<file path="config.mk">
export PLATFORM = asap7
export DESIGN_NAME = mem_port_arbiter
export DESIGN_NICKNAME = d
export VERILOG_FILES = /design/src/rtl/mem_port_arbiter.sv
export SDC_FILE = /design/constraint.sdc
export NUM_CORES = 1
export LEC_CHECK = 0
export ABC_CLOCK_PERIOD_IN_PS = 470
export BUFFER_PORTS_ARGS = -buffer_cell BUFx4_ASAP7_75t_R
export CAP_MARGIN = 20
export CORE_UTILIZATION = 55
export CORNER = TC
export DETAILED_ROUTE_END_ITERATION = 8
export PLACE_DENSITY = 0.87
export SKIP_LAST_GASP = 1
export SLEW_MARGIN = 10
export SYNTH_ARGS = -nofsm -noshare
export SYNTH_HDL_FRONTEND = slang
export SYNTH_SLANG_ARGS = --single-unit
</file>
<file path="constraint.sdc">
# times in ps, capacitances in fF
create_clock -name clk -period 470 [get_ports clk]
set_input_delay 94 -clock clk [delete_from_list [all_inputs] [get_ports clk]]
set_output_delay 94 -clock clk [all_outputs]
set_load 2 [all_outputs]
</file>
<file path="src/rtl/mem_port_arbiter.sv">
// Shares one single-port memory between instruction fetch and the MEM stage.
// One transaction in flight; data has priority, bounded by a streak limit so fetch cannot starve.
module mem_port_arbiter #(
  parameter int XLEN         = 32,
  parameter int MAX_D_STREAK = 4
) (
  input  logic            clk,
  input  logic            rst_n,
  // fetch requester
  input  logic            i_valid,
  input  logic [XLEN-1:0] i_addr,
  output logic [XLEN-1:0] i_rdata,
  output logic            i_done,
  output logic            i_stall,
  // data requester
  input  logic            d_valid,
  input  logic            d_write,
  input  logic [XLEN-1:0] d_addr,
  input  logic [XLEN-1:0] d_wdata,
  input  logic [3:0]      d_wstrb,
  output logic [XLEN-1:0] d_rdata,
  output logic            d_done,
  output logic            d_stall,
  // downstream memory port
  output logic            m_valid,
  input  logic            m_ready,
  output logic            m_write,
  output logic [XLEN-1:0] m_addr,
  output logic [XLEN-1:0] m_wdata,
  output logic [3:0]      m_wstrb,
  input  logic            m_rvalid,
  input  logic [XLEN-1:0] m_rdata
);

  localparam int SW = $clog2(MAX_D_STREAK + 1);
  localparam logic [SW-1:0] STREAK_MAX = SW'(MAX_D_STREAK);

  typedef enum logic [1:0] {IDLE, REQ, RESP} state_t;

  state_t          state_q, state_d;
  logic [SW-1:0]   streak_q, streak_d;
  logic            dwin_q, dwin_d;
  logic            m_write_q, m_write_d;
  logic [XLEN-1:0] m_addr_q, m_addr_d;
  logic [XLEN-1:0] m_wdata_q, m_wdata_d;
  logic [3:0]      m_wstrb_q, m_wstrb_d;
  logic            i_done_q, i_done_d;
  logic            d_done_q, d_done_d;
  logic [XLEN-1:0] i_rdata_q, i_rdata_d;
  logic [XLEN-1:0] d_rdata_q, d_rdata_d;
  logic            grant_data;

  // Data wins a tie unless it has already taken MAX_D_STREAK grants past a waiting fetch.
  assign grant_data = d_valid & ~(i_valid & (streak_q == STREAK_MAX));

  always_comb begin
    state_d   = state_q;
    streak_d  = streak_q;
    dwin_d    = dwin_q;
    m_write_d = m_write_q;
    m_addr_d  = m_addr_q;
    m_wdata_d = m_wdata_q;
    m_wstrb_d = m_wstrb_q;
    i_done_d  = 1'b0;
    d_done_d  = 1'b0;
    i_rdata_d = i_rdata_q;
    d_rdata_d = d_rdata_q;
    case (state_q)
      IDLE: begin
        if (i_valid | d_valid) begin
          state_d = REQ;
          dwin_d  = grant_data;
          if (grant_data) begin
            m_write_d = d_write;
            m_addr_d  = d_addr;
            m_wdata_d = d_wdata;
            m_wstrb_d = d_wstrb;
            if (!i_valid)
              streak_d = '0;
            else if (streak_q != STREAK_MAX)
              streak_d = streak_q + 1'b1;
          end else begin
            m_write_d = 1'b0;
            m_addr_d  = i_addr;
            m_wdata_d = '0;
            m_wstrb_d = 4'b0000;
            streak_d  = '0;
          end
        end
      end
      REQ: begin
        if (m_ready) state_d = RESP;
      end
      RESP: begin
        if (m_rvalid) begin
          state_d = IDLE;
          if (dwin_q) begin
            d_done_d = 1'b1;
            // store acks carry no data; keep the last load result
            if (!m_write_q) d_rdata_d = m_rdata;
          end else begin
            i_done_d  = 1'b1;
            i_rdata_d = m_rdata;
          end
        end
      end
      default: state_d = IDLE;
    endcase
  end

  always_ff @(posedge clk or negedge rst_n) begin
    if (!rst_n) begin
      state_q   <= IDLE;
      streak_q  <= '0;
      dwin_q    <= 1'b0;
      m_write_q <= 1'b0;
      m_addr_q  <= '0;
      m_wdata_q <= '0;
      m_wstrb_q <= 4'b0000;
      i_done_q  <= 1'b0;
      d_done_q  <= 1'b0;
      i_rdata_q <= '0;
      d_rdata_q <= '0;
    end else begin
      state_q   <= state_d;
      streak_q  <= streak_d;
      dwin_q    <= dwin_d;
      m_write_q <= m_write_d;
      m_addr_q  <= m_addr_d;
      m_wdata_q <= m_wdata_d;
      m_wstrb_q <= m_wstrb_d;
      i_done_q  <= i_done_d;
      d_done_q  <= d_done_d;
      i_rdata_q <= i_rdata_d;
      d_rdata_q <= d_rdata_d;
    end
  end

  assign m_valid = (state_q == REQ);
  assign m_write = m_write_q;
  assign m_addr  = m_addr_q;
  assign m_wdata = m_wdata_q;
  assign m_wstrb = m_wstrb_q;
  assign i_done  = i_done_q;
  assign d_done  = d_done_q;
  assign i_rdata = i_rdata_q;
  assign d_rdata = d_rdata_q;
  assign i_stall = i_valid & ~i_done_q;
  assign d_stall = d_valid & ~d_done_q;

endmodule
</file>
[Word-level counts from Yosys, hierarchy flattened]
Index checks and enable logic that the tools add are counted.
Word-level totals
  word-level logic and storage cells: 53
  bits of input ports: 139
  register bits after elaboration: 141
  output and inout bits: 138
Cells by class
  eq/ne operators: 8
  mux-type cells: 17
  bitwise operators: 10
  reductions and logical operators: 6
  add/sub/neg operators: 1
Operators with widths (number)
  32-bit two-way mux: 2
  3-bit two-way mux: 3
  3-bit AND reduction: 3
  1-bit two-way mux: 7
  2-bit two-way mux: 3
  2-bit one-hot mux with 3 select lines: 1
  1-bit NOT: 5
  1-bit bitwise AND: 4
  4-bit two-way mux: 1
  2-bit inequality test (second input constant): 2
  4-bit AND reduction: 1
  3-bit by 1-bit adder with 3-bit output (second input constant): 1
  3-bit == test (second input constant): 1
  3-bit by 2-bit inequality test with 1-bit output (second input constant): 1
  3-bit inequality test (second input constant): 1
  2-bit by 1-bit == test with 1-bit output (second input constant): 1
  2-bit == test (second input constant): 1
  2-bit zero test: 1
  2-bit by 1-bit inequality test with 1-bit output (second input constant): 1
  2-bit AND reduction: 1
  1-bit bitwise OR: 1

[Logic depth before layout (Yosys ltp)]
Gate-level depths: netlist (run 1).
  depth after elaboration: 6
  gate-level depth with buffers: 6

[Worst setup path before layout (run 1)]
Ideal clock, no wire load.
  path type: input to register
  start: input port i_valid
  end: register m_addr_q[10] (netlist: m_addr[10])
  library setup time: 28.5 ps
  setup slack: 229.3 ps
  buffers on the path: 1
  cell stages on the path: 5
  data arrival time: 212.2 ps
  path through: NAND2x1 OA31x2 BUFx2 AOI21x1 AOI22x1
On the way
  word-level cells in the longest chain between the ends: 4
Ends and longest elaborated chain
  start, declared: line 10  | input logic i_valid,
  1-bit bitwise AND: line 54  | assign grant_data = d_valid & ~(i_valid & (streak_q == STREAK_MAX));
  1-bit NOT: line 54
  1-bit bitwise AND: line 54
  32-bit two-way mux: line 73  | if (grant_data) begin
  end signal, assigned: line 129  | m_addr_q <= m_addr_d;
  end, declared: line 44  | logic [XLEN-1:0] m_addr_q, m_addr_d;
Parallel ways exist; a longest one is shown, timed or not.
A chain may end at the register's enable or synchronous reset.

[Worst setup path after layout (run 1)]
  start: register state_q[0]
  end: register m_addr_q[6] (netlist: m_addr[6])
On the way
  word-level cells in the longest chain between the ends: 2
Ends and longest elaborated chain
  start, declared: line 40  | state_t state_q, state_d;
  start signal, assigned: line 125  | state_q <= state_d;
  2-bit zero test: line 68  | case (state_q)
  2-bit AND reduction (no source line)
No other way between the ends.

==> results.md, run 1 <==
* FF+latch count, synth at 141
* FP Rows at 47
* Vias in the first global route at 6839
* CTS H-tree depth at 4
* Clk Latency, worst-skew pair at 83 ps
* Critical Path Start: state_q[0]
* Post-CTS Setup Inserts at 0
* Post-DRT Antenna Nets at 0
* Post-cts resize count at 0
* Tightest Pin Transition at 198 ps
* Synthesized instance count at 609
* Wirelength per Cell at 1.96 um
* First-pass GRT wire length at 3480 um
* Seq pwr share at 36.7%
* Final Setup Violations at 0
* DRT Wirelength at 2200 um
* Reg2Reg Setup Slack at 99 ps
* # DRC at 0
* RePlAce Congestion at 0.573
* R2R Path Start: state_q[0]
* Overall Global Routing Usage at 12.1%
* XOR/XNOR Fraction of Synth Area at 0.173%
* Pre-antenna DRT Iters at 4
* Outcome: completed
* IO Port Bufs at 276
* Simple-gate share of the synthesized area at 10.4%
* Largest net degree at the start of global routing at 71
* Tot Pwr at 1.96 mW
* M2 wire length at 701 um
* Die area at 224 um2
* Clock tree buffer depth at 2
* Hold WS at 26.5 ps
* TritonCTS buffer count at 17
* Power per cell area at 14900 nW/um2
* Register area share after synthesis at 57.7%
* Syn avg cell area at 0.152 um2
* DR vias at 7079
* Die X at 15.0 um
* Clk sink count at 141
* Critical path data arrival time at 441 ps
* Number of synthesis warnings at 1
* Post-synthesis cell type count at 21
* P&R area growth vs syn at 42.4%
* Die H at 15.0 um
* Hold Buf Count CTS at 0
* Clock power share at 16.4%
* RSZ-0062 raised after global routing: false
* Period utilization at 78.8%
* Sw Share at 35.7%
* F_max at 2.70 GHz
* Min-delay src: m_ready
* Leak at 90.1 nW
* Max Cap Viol at 0
* DR vias/cell at 6.33
* Critical path endpoint category: flip-flop
* Final #Nets at 1151
* Adder-Cell Fraction of Synth Area at 0%
* Critical path type: reg2reg
* M4 wire length at 366 um
* Boundary Pins at 277
* Compound-Gate Fraction of Synth Area at 21.2%
* Comb pwr share at 46.9%
* Max FO, Critical Path at 70
* Maximum vdd drop at 0.00437 V
* Initial drt markers at 259
* Commonest non-fill, non-tap cells in the layout: BUFx4 (277), INVx1 (143), DFFASRHQNx1 (141), TIEHIx1 (141), AO21x1 (67)
* CTS tree: built
* Switching pwr at 0.700 mW
* Internal power at 1.26 mW
* Final Critical Period at 371 ps
* Count of final hold-check violations at 0
* Mapped cell area at 92.6 um2
* FILL cells at 767
* Pins Over Slew Limit at 0
* Clock root buffer: BUFx4
* Clk_skew at 5.19 ps
* Largest family of logic cells by synthesized area: compound AO/OA/AOI/OAI gates
* Antenna fix cells at 0
* Worst Hold Class: in2reg
* Clock Pin Slew Worst Setup and Hold Paths at 15 ps
* Grt ovf at 0
* Core area at 164 um2
* Fin Setup TNS at 0 ps
* Initial Util at 56.5%
* Share of layout cells above drive strength 1 at 31.4%
* HPWL Detailed at 1660 um
* Most common cell after layout, fill and taps aside: BUFx4
* M3 WL at 995 um
* Crit start category: flip-flop
* CP required at 540 ps
* Worst relative slew slack at 38.2%
[metal layers]
metal | vias to the layer above | GRT usage (%) | part of all wire [%]
M1 | 2617 | - | -
M4 | 135 | 7.57 | 17
M6 | 0 | 0 | 0
M2 | 3712 | 25.8 | 32
M7 | - | 0 | 0
M5 | 0 | 5.00 | 6.1
M3 | 615 | 22.0 | 45
[critical path: stages, from the launching register on]
cell         delay, ps
DFFASRHQNx1         74
AND2x2              76
OAI21x1             49
BUFx6f              52
AOI21x1             39
AOI22x1             19
[power groups by stage]
stage | sequential (mW) | clock [mW] | combinational, mW
6_report | 0.720 | 0.321 | 0.918
5_1_grt | 0.730 | 0.335 | 0.962
4_1_cts | 0.720 | 0.323 | 0.921
3_5_place_dp | 0.726 | 0 | 0.918
3_3_place_gp | 0.723 | 0 | 0.906
2_1_floorplan | 0.710 | 0 | 0.557
[layout make-up]
type	count	area (um2)	area share, %
flip-flops and latches	141	53.5	40.5
multi-input cells	285	29.4	22.3
repair buffers	283	29.1	22.1
inverters	143	6.25	4.74
tie cells	141	6.17	4.68
clock buffers	19	3.65	2.76
well taps	94	2.74	2.08
clock inverters	12	1.09	0.829
[cells in the mapped netlist]
cell | instances | area [um2]
OA31x2 | 1 | 0.219
AND4x1 | 2 | 0.204
AO31x2 | 1 | 0.233
OAI21x1 | 2 | 0.233
AO32x1 | 40 | 4.67
NAND2x1 | 33 | 2.89
AO21x1 | 67 | 5.86
AOI22x1 | 32 | 4.67
BUFx6f | 7 | 1.02
DFFASRHQNx1 | 141 | 53.5
TIEHIx1 | 1 | 0.0437
AND5x1 | 1 | 0.117
INVx1 | 143 | 6.25
NOR2x1 | 66 | 5.77
AOI21x1 | 32 | 3.73
BUFx2 | 24 | 1.75
AND2x2 | 5 | 0.437
XNOR2x2 | 1 | 0.160
BUFx3 | 7 | 0.612
AND3x1 | 2 | 0.175
BUFx4f | 1 | 0.117
[final timing paths]
check	endpoint	depth (start not counted)
max	m_addr[6]	5
min	state_q[0]	2
max reg2reg	m_addr[6]	5
min reg2reg	m_addr[12]	1
max in group asynchronous	m_wdata[12]	2
min in group asynchronous	i_rdata[7]	1
[kinds of logic after synthesis]
logic type,after synthesis
compound gates,175
xor+xnor,1
buf+inv,182
flops,141
other cells,1
simple gates,109
[registers in the layout (all words and copies together), names as in the netlist]
signal / cells
m_wstrb: 4
m_write: 1
m_wdata: 32
state_q: 2
streak_q: 3
d_done: 1
dwin_q: 1
d_rdata: 32
m_addr: 32
i_rdata: 32
i_done: 1
[metrics by stage]
stage               area [um2]  cells  setup WS [ps]  utilization (%)
floorplan                 98.7    749            229                -
global placement           127   1087            128             77.6
detailed placement         127   1087            120             77.6
CTS                        132   1118            117             80.5
global route               132   1118           78.7             80.5
finish                     132   1118           99.4             80.5
(Power assumes the default switching activity.)
==> inputs of run 2 (changes only) <==
--- a/config.mk
+++ b/config.mk
@@ -5,13 +5,14 @@
 export SDC_FILE = /design/constraint.sdc
 export NUM_CORES = 1
 export LEC_CHECK = 0
-export ABC_CLOCK_PERIOD_IN_PS = 470
+export ABC_AREA = 1
+export ABC_CLOCK_PERIOD_IN_PS = 340
 export BUFFER_PORTS_ARGS = -buffer_cell BUFx4_ASAP7_75t_R
 export CAP_MARGIN = 20
-export CORE_UTILIZATION = 55
+export CORE_UTILIZATION = 47
 export CORNER = TC
 export DETAILED_ROUTE_END_ITERATION = 8
-export PLACE_DENSITY = 0.87
+export PLACE_DENSITY = 0.77
 export SKIP_LAST_GASP = 1
 export SLEW_MARGIN = 10
 export SYNTH_ARGS = -nofsm -noshare
==> constraint.sdc (replaced) <==
# times in ps, capacitances in fF
create_clock -name clk -period 340 [get_ports clk]
set_input_delay 68 -clock clk [delete_from_list [all_inputs] [get_ports clk]]
set_output_delay 68 -clock clk [all_outputs]
set_load 2 [all_outputs]
==> results.md, run 2 <==
* Outcome: completed
* Clock Pin Slew Worst Setup and Hold Paths at 17 ps
* Crit Reg-Reg Endpoint: m_addr[15]
* Initial Util at 47.9%
* Wirelength per Cell at 1.84 um
* Top-area cell type share of the netlist area at 50.1%
* Slowest CP cell: DFFASRHQNx1
* Die X at 17.1 um
* FP Rows at 55
* Most frequent cell after synthesis: INVx1
* Max incr delay on CP at 70 ps
* R2R Path Start: state_q[0]
* Number of synthesis warnings at 1
* DR vias at 7754
* Share of layout cells above drive strength 1 at 28.5%
* Clock tree buffer depth at 2
* Worst Hold Class: in2reg
* Inst Count DP at 1260
* Reg2Reg Setup Slack at 66 ps
* Post-synthesis cell type count at 18
* Maximum vdd drop at 0.00707 V
* Die area at 291 um2
* Initial drt markers at 112
* Count of final hold-check violations at 0
* Die H at 17.1 um
* Clk sink count at 141
* Placed cell area at 143 um2
* Final Critical Period at 299 ps
* Syn avg cell area at 0.141 um2
* Hold WS at 8.63 ps
* Worst setup margin at 41.1 ps
* Mapped cell area at 107 um2
* Critical path endpoint category: output pin
* Post-cts resize count at 0
* Critical path type: reg2out
* Overall Global Routing Usage at 10.2%
* Critical path data arrival time at 231 ps
* RSZ-0062 raised after global routing: false
* Max Cap Viol at 0
* Power per cell area at 18600 nW/um2
* CTS H-tree depth at 4
* Core area at 223 um2
* Grt ovf at 0
* Critical Path Start: state_q[1]
* Antenna fix cells at 0
* # DRC at 0
* Post-DRT Antenna Nets at 0
* Worst relative slew slack at 49.8%
* RePlAce Congestion at 0.555
* Crit start category: flip-flop
* CTS tree: built
* Top sig layer: M5
* FF+latch count, synth at 141
* DRT Wirelength at 2380 um
* Synth top area cells: DFFASRHQNx1 (50%), OAI21x1 (12%), NAND2x1 (11%)
* P&R area growth vs syn at 38.7%
* Dpl ws at 50.2 ps
* Vias in the first global route at 7651
* Clk_skew at 4.37 ps
* Largest net degree at the start of global routing at 55
* Clock root buffer: BUFx4
* Leak at 106 nW
* CP Cell Sequence: INVx1 -> NOR2x1 -> BUFx4
* Cells on worst reg2reg path at 5
* Post-Layout Inst Area at 148 um2
* Register area share after synthesis at 50.1%
* Pins Over Slew Limit at 0
* Period utilization at 87.9%
* CP Buf/Inv Count at 2
* CP required at 272 ps
* F_max at 3.35 GHz
* M3 WL at 1110 um
* Non-Filler Instances at 1293
* Ys flop type: DFFASRHQNx1
* Boundary Pins at 277
* Post-CTS Setup Inserts at 0
* Hold EP: m_wdata[27]
* Top delay family on crit path: flip-flops
* Max FO, Critical Path at 3
* Final core occ at 66.4%
* M2 wire length at 769 um
* WHS Path Cells at 3
* Clk Latency, worst-skew pair at 82 ps
* TritonCTS buffer count at 17
* Tightest Pin Transition at 160 ps
* Final Setup Violations at 0
* Fin Setup TNS at 0 ps
* Cell accounting for the most synthesized area: DFFASRHQNx1
* Hold Buf Count CTS at 0
* Commonest cells in the netlist: INVx1 (179), DFFASRHQNx1 (141), NAND2x1 (140)
* HPWL Detailed at 1820 um
* Min-delay src: d_wdata[27]
* Final #Nets at 1309
* Tot Pwr at 2.75 mW
* Synthesized instance count at 758
* Most common cell after layout, fill and taps aside: BUFx4
* First-pass GRT wire length at 3750 um
* Pre-antenna DRT Iters at 3
* Post-synth ARST share at 100%
* IO Port Bufs at 276
* Commonest non-fill, non-tap cells in the layout: BUFx4 (277), INVx1 (178), DFFASRHQNx1 (141), TIEHIx1 (141), NAND2x1 (140)
* M4 wire length at 301 um
* DR vias/cell at 6.00
[run 2: cell count changes in the layout (fill, tap and decap cells not counted), sizes merged, moves of 14 or more]
| cell | delta |
|---|---|
| AO32 | -40 |
| INV | +37 |
| NOR2 | -27 |
| NAND2 | +108 |
| NAND3 | +34 |
| AOI22 | -32 |
| OAI21 | +104 |
| AO21 | -66 |
| BUF | +14 |
| AOI21 | +32 |
[run 2: cells by family (layout without fill, tap and decap cells)]
group,Yosys count,in the layout,share of synthesized area [%]
buf+inv,224,509,10.6
simple gates,219,219,20.4
xor+xnor,1,1,0.150
other cells,1,141,0.0410
flops,141,141,50.1
compound gates,172,172,18.8
[run 2: final cells by class]
cell class,count,area [um2]
clock inverter,11,1.25
tap,110,3.21
tie,141,6.17
clock buffer,21,3.76
fill,1220,74.8
timing repair buffer,295,30.3
inverter,182,8.03
multi-input combinational,392,42.0
sequential,141,53.5
[run 2: per-layer routing]
layer	vias to the layer above	GRT usage [%]
M7	-	0
M6	0	0
M5	0	5.09
M4	190	4.94
M3	540	19.1
M2	4073	21.4
M1	2951	-
[run 2: power breakdown]
part | switching (mW) | internal (mW) | leakage [nW] | total (mW)
clock network | 0.208 | 0.241 | 6.74 | 0.449
logic | 0.780 | 0.617 | 75.2 | 1.40
registers | 0.102 | 0.802 | 23.8 | 0.904
[run 2: how the worst max path moves through the flow]
stage,endpoint,cells after the start
2_1_floorplan,streak_q[1],7
6_report,m_valid,3
3_3_place_gp,m_addr[10],6
4_1_cts,m_valid,3
5_1_grt,m_valid,3
3_5_place_dp,m_addr[17],6
[run 2: tightest hold or removal path: stages]
cell and delay [ps]:
BUFx4 22, INVx1 9, OAI21x1 8
